$ cat src/rtl/approx_cmp_err_monitor.sv
// Windowed mismatch/illegal-output counter for the approximate comparator.
// Define APPROX_MON_ILLEGAL_EN to enable the illegal_count datapath.
module approx_cmp_err_monitor #(
    parameter int WIDTH    = 4,
    parameter int WIN_LOG2 = 4,
    parameter int CNT_W    = WIN_LOG2 + 1
) (
    input  logic             clk,
    input  logic             rst,
    input  logic             in_valid,
    output logic             in_ready,
    input  logic [WIDTH-1:0] a,
    input  logic [WIDTH-1:0] b,
    input  logic             eq,
    input  logic             gt,
    input  logic             lt,
    output logic             win_valid,
    output logic [CNT_W-1:0] err_count,
    output logic [CNT_W-1:0] illegal_count
);

    localparam logic [1:0] ACCUM  = 2'd0;
    localparam logic [1:0] FLUSH  = 2'd1;
    localparam logic [1:0] REPORT = 2'd2;

    localparam logic [CNT_W-1:0] WIN_LAST = CNT_W'((1 << WIN_LOG2) - 1);

    logic [1:0]       state;
    logic [CNT_W-1:0] smp_cnt;
    logic [CNT_W-1:0] acc_err;
    logic [CNT_W-1:0] acc_err_nxt;
    logic [WIDTH-1:0] s1_a;
    logic [WIDTH-1:0] s1_b;
    logic [2:0]       s1_dec;
    logic             s1_vld;
    logic [2:0]       exact;
    logic             err_hit;
    logic             xfer;

    assign in_ready = (state == ACCUM) & ~rst;
    assign xfer     = in_valid & in_ready;

    always_comb begin
        exact = 3'b001;
        if (s1_a == s1_b)
            exact = 3'b100;
        else if (s1_a > s1_b)
            exact = 3'b010;
    end

    assign err_hit     = s1_vld & (s1_dec != exact);
    assign acc_err_nxt = acc_err + CNT_W'(err_hit);

    always_ff @(posedge clk) begin
        if (rst) begin
            state     <= ACCUM;
            smp_cnt   <= '0;
            acc_err   <= '0;
            s1_vld    <= 1'b0;
            s1_a      <= '0;
            s1_b      <= '0;
            s1_dec    <= '0;
            win_valid <= 1'b0;
            err_count <= '0;
        end else begin
            s1_vld    <= xfer;
            win_valid <= 1'b0;
            if (xfer) begin
                s1_a    <= a;
                s1_b    <= b;
                s1_dec  <= {eq, gt, lt};
                smp_cnt <= smp_cnt + 1'b1;
            end
            case (state)
                ACCUM: begin
                    acc_err <= acc_err_nxt;
                    if (xfer && smp_cnt == WIN_LAST)
                        state <= FLUSH;
                end
                FLUSH: begin
                    // The window's last sample lands in the report directly.
                    acc_err   <= acc_err_nxt;
                    err_count <= acc_err_nxt;
                    win_valid <= 1'b1;
                    state     <= REPORT;
                end
                REPORT: begin
                    smp_cnt <= '0;
                    acc_err <= '0;
                    state   <= ACCUM;
                end
                default: state <= ACCUM;
            endcase
        end
    end

`ifdef APPROX_MON_ILLEGAL_EN
    logic [CNT_W-1:0] acc_ill;
    logic [CNT_W-1:0] acc_ill_nxt;
    logic             ill_hit;
    logic [CNT_W-1:0] ill_q;

    assign ill_hit     = s1_vld & ~(s1_dec inside {3'b100, 3'b010, 3'b001});
    assign acc_ill_nxt = acc_ill + CNT_W'(ill_hit);

    always_ff @(posedge clk) begin
        if (rst) begin
            acc_ill <= '0;
            ill_q   <= '0;
        end else begin
            case (state)
                FLUSH: begin
                    acc_ill <= acc_ill_nxt;
                    ill_q   <= acc_ill_nxt;
                end
                REPORT:  acc_ill <= '0;
                default: acc_ill <= acc_ill_nxt;
            endcase
        end
    end

    assign illegal_count = ill_q;
`else
    assign illegal_count = '0;
`endif

endmodule
$ cat config.mk
export PLATFORM = ihp-sg13g2
export DESIGN_NAME = approx_cmp_err_monitor
export DESIGN_NICKNAME = d
export VERILOG_FILES = /design/src/rtl/approx_cmp_err_monitor.sv
export SDC_FILE = /design/constraint.sdc
export NUM_CORES = 1
export LEC_CHECK = 0
export BUFFER_PORTS_ARGS = -buffer_cell sg13g2_buf_2
export CAP_MARGIN = 10
export CORE_UTILIZATION = 30
export DETAILED_ROUTE_END_ITERATION = 16
export SLEW_MARGIN = 20
export SYNTH_ARGS = -nofsm -noshare
export SYNTH_HDL_FRONTEND = slang
export SYNTH_SLANG_ARGS = --single-unit
$ cat constraint.sdc
create_clock -name clk -period 4 [get_ports clk]
set_clock_uncertainty 0.15 [all_clocks]
set_input_delay 0.4 -clock clk [delete_from_list [all_inputs] [get_ports clk]]
set_output_delay 0.4 -clock clk [all_outputs]
set_load 0.05 [all_outputs]
==> metrics.md, run 1 <==
| Metric | Value |
|---|---|
| DRC viols | `0` |
| P per Cell Area | `172 nW/um^2` |
| Total vias in the final route | `1,382` |
| Post-CTS Hold Fix Bufs | `0` |
| Top Ports | `26` |
| Dpl hpwl | `3910 um` |
| Routed WL | `5110 um` |
| Switching Share | `0.170` |
| Data required time of the worst path | `3950 ps` |
| CP endpoint kind | `flop` |
| Worst VDD drop | `0.00247 V` |
| FF+latch count, synth | `30` |
| Total power draw | `0.000620 W` |
| Post_cts resized | `0` |
| RSZ-0062 raised after global routing | `false` |
| Period utilisation layout | `0.461` |
| Compound-Gate Fraction of Synth Area | `0.116` |
| Status | `complete, no violations` |
| CTS Sinks | `30` |
| Via-to-Cell Ratio | `5.32` |
| Drt first pass iters | `4` |
| Gr usage total | `0.0425` |
| Max-slew violations | `0` |
| Data arrival, critical path | `1790 ps` |
| IO buf count | `20` |
| Htree depth | `3` |
| Comb pwr share | `0.074` |
| Tmin final | `1840 ps` |
| Die Area | `18,500 um^2` |
| Clk pwr share | `0.251` |
| Die height | `136 um` |
| Clk pin slew, worst setup/hold paths | `40 ps` |
| Commonest cells post-synth | `nand2_1 (31), dfrbpq_1 (30), nand3_1 (21), a21oi_1 (15), buf_1 (11)` |
| Later-pin clock latency in the skew report | `220 ps` |
| # diodes | `0` |
| Initial core utilization | `0.310` |
| Netlist cell types | `30` |
| Synth area leaders | `dfrbpq_1 (48%), nand2_1 (7.3%), nand3_1 (6.2%)` |
| Seq/Total Area, Yosys | `0.479` |
| Max-fanout violation count | `0` |
| Root Driver | `buf_4` |
| Share of the synthesized area in the top cell type | `0.479` |
| Crit-path max FO | `8` |
| Ys flop type | `dfrbpq_1` |
| Cell area after synthesis | `3070 um^2` |
| HP Class | `flop to flop` |
| TritonCTS clock tree | `built` |
| Site row count | `26` |
| Least-Margin Pin Slew | `307 ps` |
| Max_slew headroom | `0.878` |
| Leak | `403 nW` |
| Largest net degree at the start of global routing | `9` |
| Fmax | `543 MHz` |
| Crit start category | `flop` |
| Vias in the first global route | `1,458` |
| Setup CP Type | `flop to flop` |
| Switching pwr | `0.000105 W` |
| Xor/xnor share of the synthesized area | `0.0378` |
| Synthesized area per cell | `15.6 um^2` |
| Final Setup Violations | `0` |
| Tap Count | `0` |
| Initial antenna violation count | `0` |
| Nets | `274` |
| Pint | `0.000515 W` |
| Setup_tns | `0 ps` |
| Postcts setup bufs | `0` |
| Largest family of logic cells by synthesized area | `simple AND/OR/NAND/NOR gates` |
| Share of power burned in registers | `0.676` |
| Most instantiated library cell after synthesis | `nand2_1` |
| Mux cell area share after synthesis | `0.0183` |
| Final hold violations | `0` |
| Max Cap Viol | `0` |
| CTS buffer count | `9` |
| Simple-gate share of the synthesized area | `0.293` |
| GR Overflow Total | `0` |
| Synthesis-to-layout area growth | `17.7%` |
| Ys Warns | `1` |
| First-pass GRT wire length | `8600 um` |
| Die X | `136 um` |
| GP Congestion | `0.471` |
| Post-Synthesis Cells | `197` |
| Layout cell share with drive strength beyond 1 | `0.142` |
| WL per Instance | `19.7 um` |
| Area leader, netlist | `dfrbpq_1` |
| Core Box Area | `9910 um^2` |
| Iter 0 DRT Violations | `36` |
| Clock Tree Buf Depth | `2` |
| DRT antenna net count | `0` |
## placed cells by master, fill, tap and decap left out, drive strengths merged
cell type	instances
a21oi	16
mux2	3
tielo	5
and4	3
a221oi	4
buf	42
nand2b	6
xor2	6
a21o	6
nand3b	1
nor4	3
nor2	8
dfrbpq	30
inv	10
o21ai	8
nand4	5
or2	2
nor2b	5
nor3	10
and2	3
xnor2	2
tiehi	30
nand3	21
nand2	31
## worst max-delay path, cell delays in order, from the launching register on
cell and delay, ps:
dfrbpq_1 210, xor2_1 120, nor4_2 270, mux2_2 250, a221oi_1 230, buf_1 220
mux2_1 210, a21oi_2 60
## logic make-up after synthesis
family / Yosys count
compound gates: 34
flops: 30
other cells: 2
xor+xnor: 8
mux: 3
buf+inv: 22
simple gates: 98
## path summary, 6_finish.rpt
check	startpoint	cells past startpoint	end	slack [ps]
setup / recovery	s1_b[2]$_SDFFE_PP0P_	7	acc_err[0]$_SDFFE_PP0P_	2160
hold / removal	smp_cnt[4]$_SDFFE_PP0P_	1	state[0]$_SDFFE_PP0P_	130
setup reg to reg	s1_b[2]$_SDFFE_PP0P_	7	acc_err[0]$_SDFFE_PP0P_	2160
hold reg to reg	smp_cnt[4]$_SDFFE_PP0P_	1	state[0]$_SDFFE_PP0P_	130
## registers in the layout (all words and copies together) (netlist names)
register / cells
acc_err: 5
err_count: 5
smp_cnt: 5
s1_a: 4
s1_b: 4
s1_dec: 3
state: 2
s1_vld: 1
win_valid: 1
## final cells by class
type / count / area, um^2
Multi-Input combinational cell: 143 / 1430
Inverter: 8 / 43.5
Fill cell: 654 / 6290
Timing Repair Buffer: 33 / 276
Clock inverter: 2 / 10.9
Tie cell: 35 / 254
Clock buffer: 9 / 131
Sequential cell: 30 / 1470
## metrics by stage
| step | hold WS, ps | cells | util | cell area (um^2) | setup slack [ps] |
|---|---|---|---|---|---|
| 2_1_floorplan | 98.3 | 230 | - | 3310 | 2330 |
| 3_3_place_gp | 102 | 249 | 0.351 | 3470 | 2250 |
| 3_5_place_dp | 122 | 249 | 0.351 | 3470 | 2170 |
| 4_1_cts | 136 | 260 | 0.365 | 3610 | 2150 |
| 5_1_grt | 144 | 260 | 0.365 | 3610 | 1990 |
| 6_report | 133 | 260 | 0.365 | 3610 | 2160 |
## power by group through the flow
stage / combinational [W] / clock (W) / sequential, W
floorplan: 0.0000352 / 0 / 0.000423
global placement: 0.0000445 / 0 / 0.000423
detailed placement: 0.0000450 / 0 / 0.000424
CTS: 0.0000453 / 0.000162 / 0.000419
global route: 0.0000518 / 0.000177 / 0.000420
finish: 0.0000457 / 0.000156 / 0.000419
## per-layer routing
metal   vias up  track usage  routed length [um]
Metal1      793            -                   -
Metal3       12       0.0651                2150
Metal4        0            0                  45
Metal5        -            0                   0
Metal2      577        0.110                2920
(Power assumes the default switching activity.)
==> run 2: changes to the inputs <==
Clock period 4 ns to 1.9 ns, I/O delays scaled along.
==> run 2 against run 1 <==
Effect of this change: critical path depth increased by 1; via count increased by 5.8%; die area unchanged; clock power increased by 110%; sequential share of layout area decreased by 2.2 points.
==> metrics.md, run 2 (synthesis gave the netlist of run 1 again) <==
| Metric | Value |
|---|---|
| P per Cell Area | `347 nW/um^2` |
| Leak | `394 nW` |
| Site row count | `26` |
| Crit-path max FO | `8` |
| Max-slew violations | `0` |
| Tap Count | `0` |
| Postcts setup bufs | `0` |
| Max Cap Viol | `0` |
| Routed WL | `5360 um` |
| TritonCTS clock tree | `built` |
| Root Driver | `buf_4` |
| Top Ports | `26` |
| Clock Tree Buf Depth | `2` |
| RSZ-0062 raised after global routing | `false` |
| Status | `complete, no violations` |
| Later-pin clock latency in the skew report | `220 ps` |
| Data arrival, critical path | `1620 ps` |
| Pre-CTS setup slack | `247 ps` |
| Total vias in the final route | `1,462` |
| Largest net degree at the start of global routing | `9` |
| Synthesis-to-layout area growth | `24.3%` |
| Layout cell share with drive strength beyond 1 | `0.139` |
| DRT antenna net count | `0` |
| Post_cts resized | `0` |
| Commonest non-fill, non-tap cells in the layout | `nand2_1 (31), dfrbpq_1 (30), tiehi (30)` |
| Iter 0 DRT Violations | `47` |
| Die Area | `18,500 um^2` |
| Fmax | `600 MHz` |
| DRC viols | `0` |
| Die height | `136 um` |
| HP Class | `flop to flop` |
| Final Setup Violations | `0` |
| Register area | `1470 um^2` |
| # diodes | `0` |
| Multi-input logic area | `1430 um^2` |
| Total power draw | `0.00133 W` |
| Clk pin slew, worst setup/hold paths | `40 ps` |
| Nets | `288` |
| GR Overflow Total | `0` |
| First-pass GRT wire length | `8900 um` |
| CTS buffer count | `9` |
| Max_slew headroom | `0.882` |
| Fill count | `647` |
| Period utilisation layout | `0.877` |
| Drt first pass iters | `4` |
| Final worst slack | `234 ps` |
| Initial antenna violation count | `0` |
| Setup_tns | `0 ps` |
| GP Congestion | `0.471` |
| Setup CP Type | `flop to flop` |
| Initial core utilization | `0.310` |
| Max-fanout violation count | `0` |
| Post-CTS Hold Fix Bufs | `10` |
| Crit start category | `flop` |
| Most common cell after layout, fill and taps aside | `nand2_1` |
| Worst hold slack | `135 ps` |
| WL Metal2 | `3020 um` |
| WL Metal4 | `161 um` |
| Worst VDD drop | `0.00260 V` |
| Top Registers | `acc_err: 5 flops, err_count: 5 flops, smp_cnt: 5 flops` |
| CTS Sinks | `30` |
| WL per Instance | `19.6 um` |
| Gr usage total | `0.0438` |
| IO buf count | `20` |
| Core Box Area | `9910 um^2` |
| Die X | `136 um` |
| Htree depth | `3` |
| Data required time of the worst path | `1850 ps` |
| Vias in the first global route | `1,529` |
| Least-Margin Pin Slew | `297 ps` |
| CP endpoint kind | `flop` |
| Dpl hpwl | `3980 um` |
| Metal3 wire length | `2180 um` |
| Final hold violations | `0` |
| Tmin final | `1670 ps` |
| Via-to-Cell Ratio | `5.34` |
run 2: cell count changes in the layout (fill, tap and decap cells not counted), sizes merged:
cell	change
dlygate4sd3	+11
buf	+3
run 2: cell type report:
type,count,share of cell area
clock buffers,9,0.0342
clock inverters,2,0.00285
inverters,8,0.0114
multi-input cells,143,0.375
flip-flops and latches,30,0.385
tie cells,35,0.0665
repair buffers,47,0.125
run 2: path summary, 6_finish.rpt:
check	start	to	slack [ps]	cells past startpoint
setup / recovery	s1_b[2]$_SDFFE_PP0P_	acc_err[1]$_SDFFE_PP0P_	230	8
hold / removal	smp_cnt[4]$_SDFFE_PP0P_	state[0]$_SDFFE_PP0P_	130	1
setup reg to reg	s1_b[2]$_SDFFE_PP0P_	acc_err[1]$_SDFFE_PP0P_	230	8
hold reg to reg	smp_cnt[4]$_SDFFE_PP0P_	state[0]$_SDFFE_PP0P_	130	1
run 2: power by group:
group	switching (W)	internal (W)
Combinational	0.0000647	0.0000486
Clock	0.000153	0.000176
Sequential	0.00000966	0.000873
Total	0.000227	0.00110
run 2: through the flow:
step / instance area [um^2] / cells / utilization
finish: 3820 / 274 / 0.385
global route: 3820 / 274 / 0.385
CTS: 3800 / 273 / 0.384
detailed placement: 3500 / 252 / 0.353
global placement: 3500 / 252 / 0.353
floorplan: 3310 / 230 / -
run 2: critical path: stages, from the launching register on:
cell and delay [ps]:
dfrbpq_1 210, xor2_1 130, nor4_2 180, mux2_2 220, a221oi_1 190, buf_1 210, buf_1 120, nand3_1 90
nand3_1 60
run 2: per-layer routing:
metal,vias up,part of all wire,global-route usage
Metal1,825,-,-
Metal2,619,0.56,0.113
Metal3,18,0.41,0.0675
Metal4,0,0.030,0.000255
Metal5,-,0,0
==> run 3: changes to the inputs <==
==> constraint.sdc (replaced) <==
create_clock -name clk -period 1.9 [get_ports clk]
set_clock_uncertainty 0.15 [all_clocks]
set_input_delay 0.095 -clock clk [delete_from_list [all_inputs] [get_ports clk]]
set_output_delay 0.095 -clock clk [all_outputs]
set_load 0.05 [all_outputs]
==> run 3 against run 2 <==
Effect of this change: design area is 0.19% lower; cell count is 0.36% lower; maximum frequency is 1.3% higher; sequential cell count stayed put; die area stayed put; non-clock buffer count is 1 lower; clock power hardly changed; worst hold slack worse by 86 ps; register-to-register slack better by 20 ps; routed wire length is 1.2% higher; critical endpoint is now acc_err[0]$_SDFFE_PP0P_; largest cell class unchanged; largest power group unchanged.
==> metrics.md, run 3 (synthesis gave the netlist of run 1 again) <==
| Metric | Value |
|---|---|
| Status | `complete, no violations` |
| Crit-path max FO | `8` |
| Max_slew headroom | `0.887` |
| GP Congestion | `0.465` |
| Commonest non-fill, non-tap cells in the layout | `nand2_1 (31), dfrbpq_1 (30), tiehi (30)` |
| Metal3 wire length | `2200 um` |
| Setup CP Type | `flop to flop` |
| Clock Tree Buf Depth | `2` |
| Die height | `136 um` |
| CP endpoint kind | `flop` |
| WL Metal4 | `117 um` |
| Fill count | `656` |
| Core Box Area | `9910 um^2` |
| DRC viols | `0` |
| Postcts setup bufs | `0` |
| Data required time of the worst path | `1850 ps` |
| Clk pin slew, worst setup/hold paths | `40 ps` |
| Initial core utilization | `0.310` |
| Top Ports | `26` |
| Gr usage total | `0.0446` |
| Most common cell after layout, fill and taps aside | `nand2_1` |
| DR top layer | `Metal4` |
| Top Registers | `acc_err: 5 flops, err_count: 5 flops, smp_cnt: 5 flops` |
| Nets | `287` |
| DRT antenna net count | `0` |
| Largest net degree at the start of global routing | `9` |
| Routed WL | `5430 um` |
| Final hold violations | `0` |
| Worst VDD drop | `0.00390 V` |
| P per Cell Area | `348 nW/um^2` |
| TritonCTS clock tree | `built` |
| HP Class | `input port to flop` |
| # diodes | `0` |
| Total power draw | `0.00133 W` |
| Max-slew violations | `0` |
| Period utilisation layout | `0.865` |
| Final Setup Violations | `0` |
| Iter 0 DRT Violations | `78` |
| Dpl cells | `251` |
| Layout cell share with drive strength beyond 1 | `0.139` |
| CTS buffer count | `9` |
| Setup_tns | `0 ps` |
| Util after Layout | `0.385` |
| Vias in the first global route | `1,489` |
| WL per Instance | `19.9 um` |
| Via-to-Cell Ratio | `5.25` |
| Synthesis-to-layout area growth | `24.1%` |
| Crit start category | `flop` |
| Max-fanout violation count | `0` |
| Leak | `389 nW` |
| Pint | `0.00110 W` |
| WL Metal2 | `3110 um` |
| Tmin final | `1640 ps` |
| Share of power burned in registers | `0.665` |
| Least-Margin Pin Slew | `282 ps` |
| Die Area | `18,500 um^2` |
| Switching Share | `0.173` |
| First-pass GRT wire length | `8980 um` |
| Final std cells w/o fill | `273` |
| Fmax | `608 MHz` |
| Root Driver | `buf_4` |
| Comb pwr share | `0.085` |
| Site row count | `26` |
| CTS Sinks | `30` |
| GR Overflow Total | `0` |
| Htree depth | `3` |
| Switching pwr | `0.000229 W` |
| Total vias in the final route | `1,434` |
| Tap Count | `0` |
| Data arrival, critical path | `1600 ps` |
| Drt first pass iters | `4` |
| Later-pin clock latency in the skew report | `230 ps` |
| Max Cap Viol | `0` |
| Clk pwr share | `0.250` |
| RSZ-0062 raised after global routing | `false` |
| Die X | `136 um` |
| Initial antenna violation count | `0` |
| IO buf count | `20` |
| Dpl hpwl | `4030 um` |
## run 3: stage by stage
stage | hold slack (ps) | instance area, um^2 | setup WS, ps
2_1_floorplan | 49.0 | 3310 | 347
3_3_place_gp | 105 | 3490 | 290
3_5_place_dp | 121 | 3490 | 270
4_1_cts | 39.2 | 3810 | 248
5_1_grt | 43.8 | 3810 | 127
6_report | 48.2 | 3810 | 256
## run 3: critical path, stage by stage, from the launching register on
cell and delay (ps):
dfrbpq_1 210, xor2_1 130, nor4_2 170, mux2_2 220
a221oi_1 170, buf_1 200, mux2_1 210, a21oi_2 50
## run 3: repair_timing
action | 4_1_cts | 5_1_grt
hold endpoints to repair | 11 | 0
hold buffers | 11 | 0
resized for setup | 0 | 0
## run 3: final cells by class
| cell class | count | area, um^2 | share of cell area |
|---|---|---|---|
| flip-flops and latches | 30 | 1470 | 0.386 |
| clock buffers | 9 | 131 | 0.0343 |
| inverters | 8 | 43.5 | 0.0114 |
| repair buffers | 46 | 472 | 0.124 |
| tie cells | 35 | 254 | 0.0667 |
| multi-input cells | 143 | 1430 | 0.375 |
| clock inverters | 2 | 10.9 | 0.00286 |
## run 3: metal layers
layer,vias to the layer above,GRT usage
Metal1,821,-
Metal2,598,0.116
Metal3,15,0.0678
Metal4,0,0.000509
Metal5,-,0
## run 3: path summary, 6_finish.rpt
path / from / end / slack [ps] / cells after the start
max reg2reg: s1_b[2]$_SDFFE_PP0P_ / acc_err[0]$_SDFFE_PP0P_ / 260 / 7
max: s1_b[2]$_SDFFE_PP0P_ / acc_err[0]$_SDFFE_PP0P_ / 260 / 7
min reg2reg: smp_cnt[4]$_SDFFE_PP0P_ / state[0]$_SDFFE_PP0P_ / 130 / 1
min: in_valid / s1_dec[2]$_SDFFE_PP0P_ / 50 / 4
## run 3: power groups by stage
stage	registers (W)	logic [W]	clock network [W]
detailed placement	0.000892	0.0000973	0
global route	0.000883	0.000125	0.000374
global placement	0.000891	0.0000961	0
CTS	0.000882	0.000111	0.000344
finish	0.000883	0.000113	0.000332
floorplan	0.000890	0.0000740	0
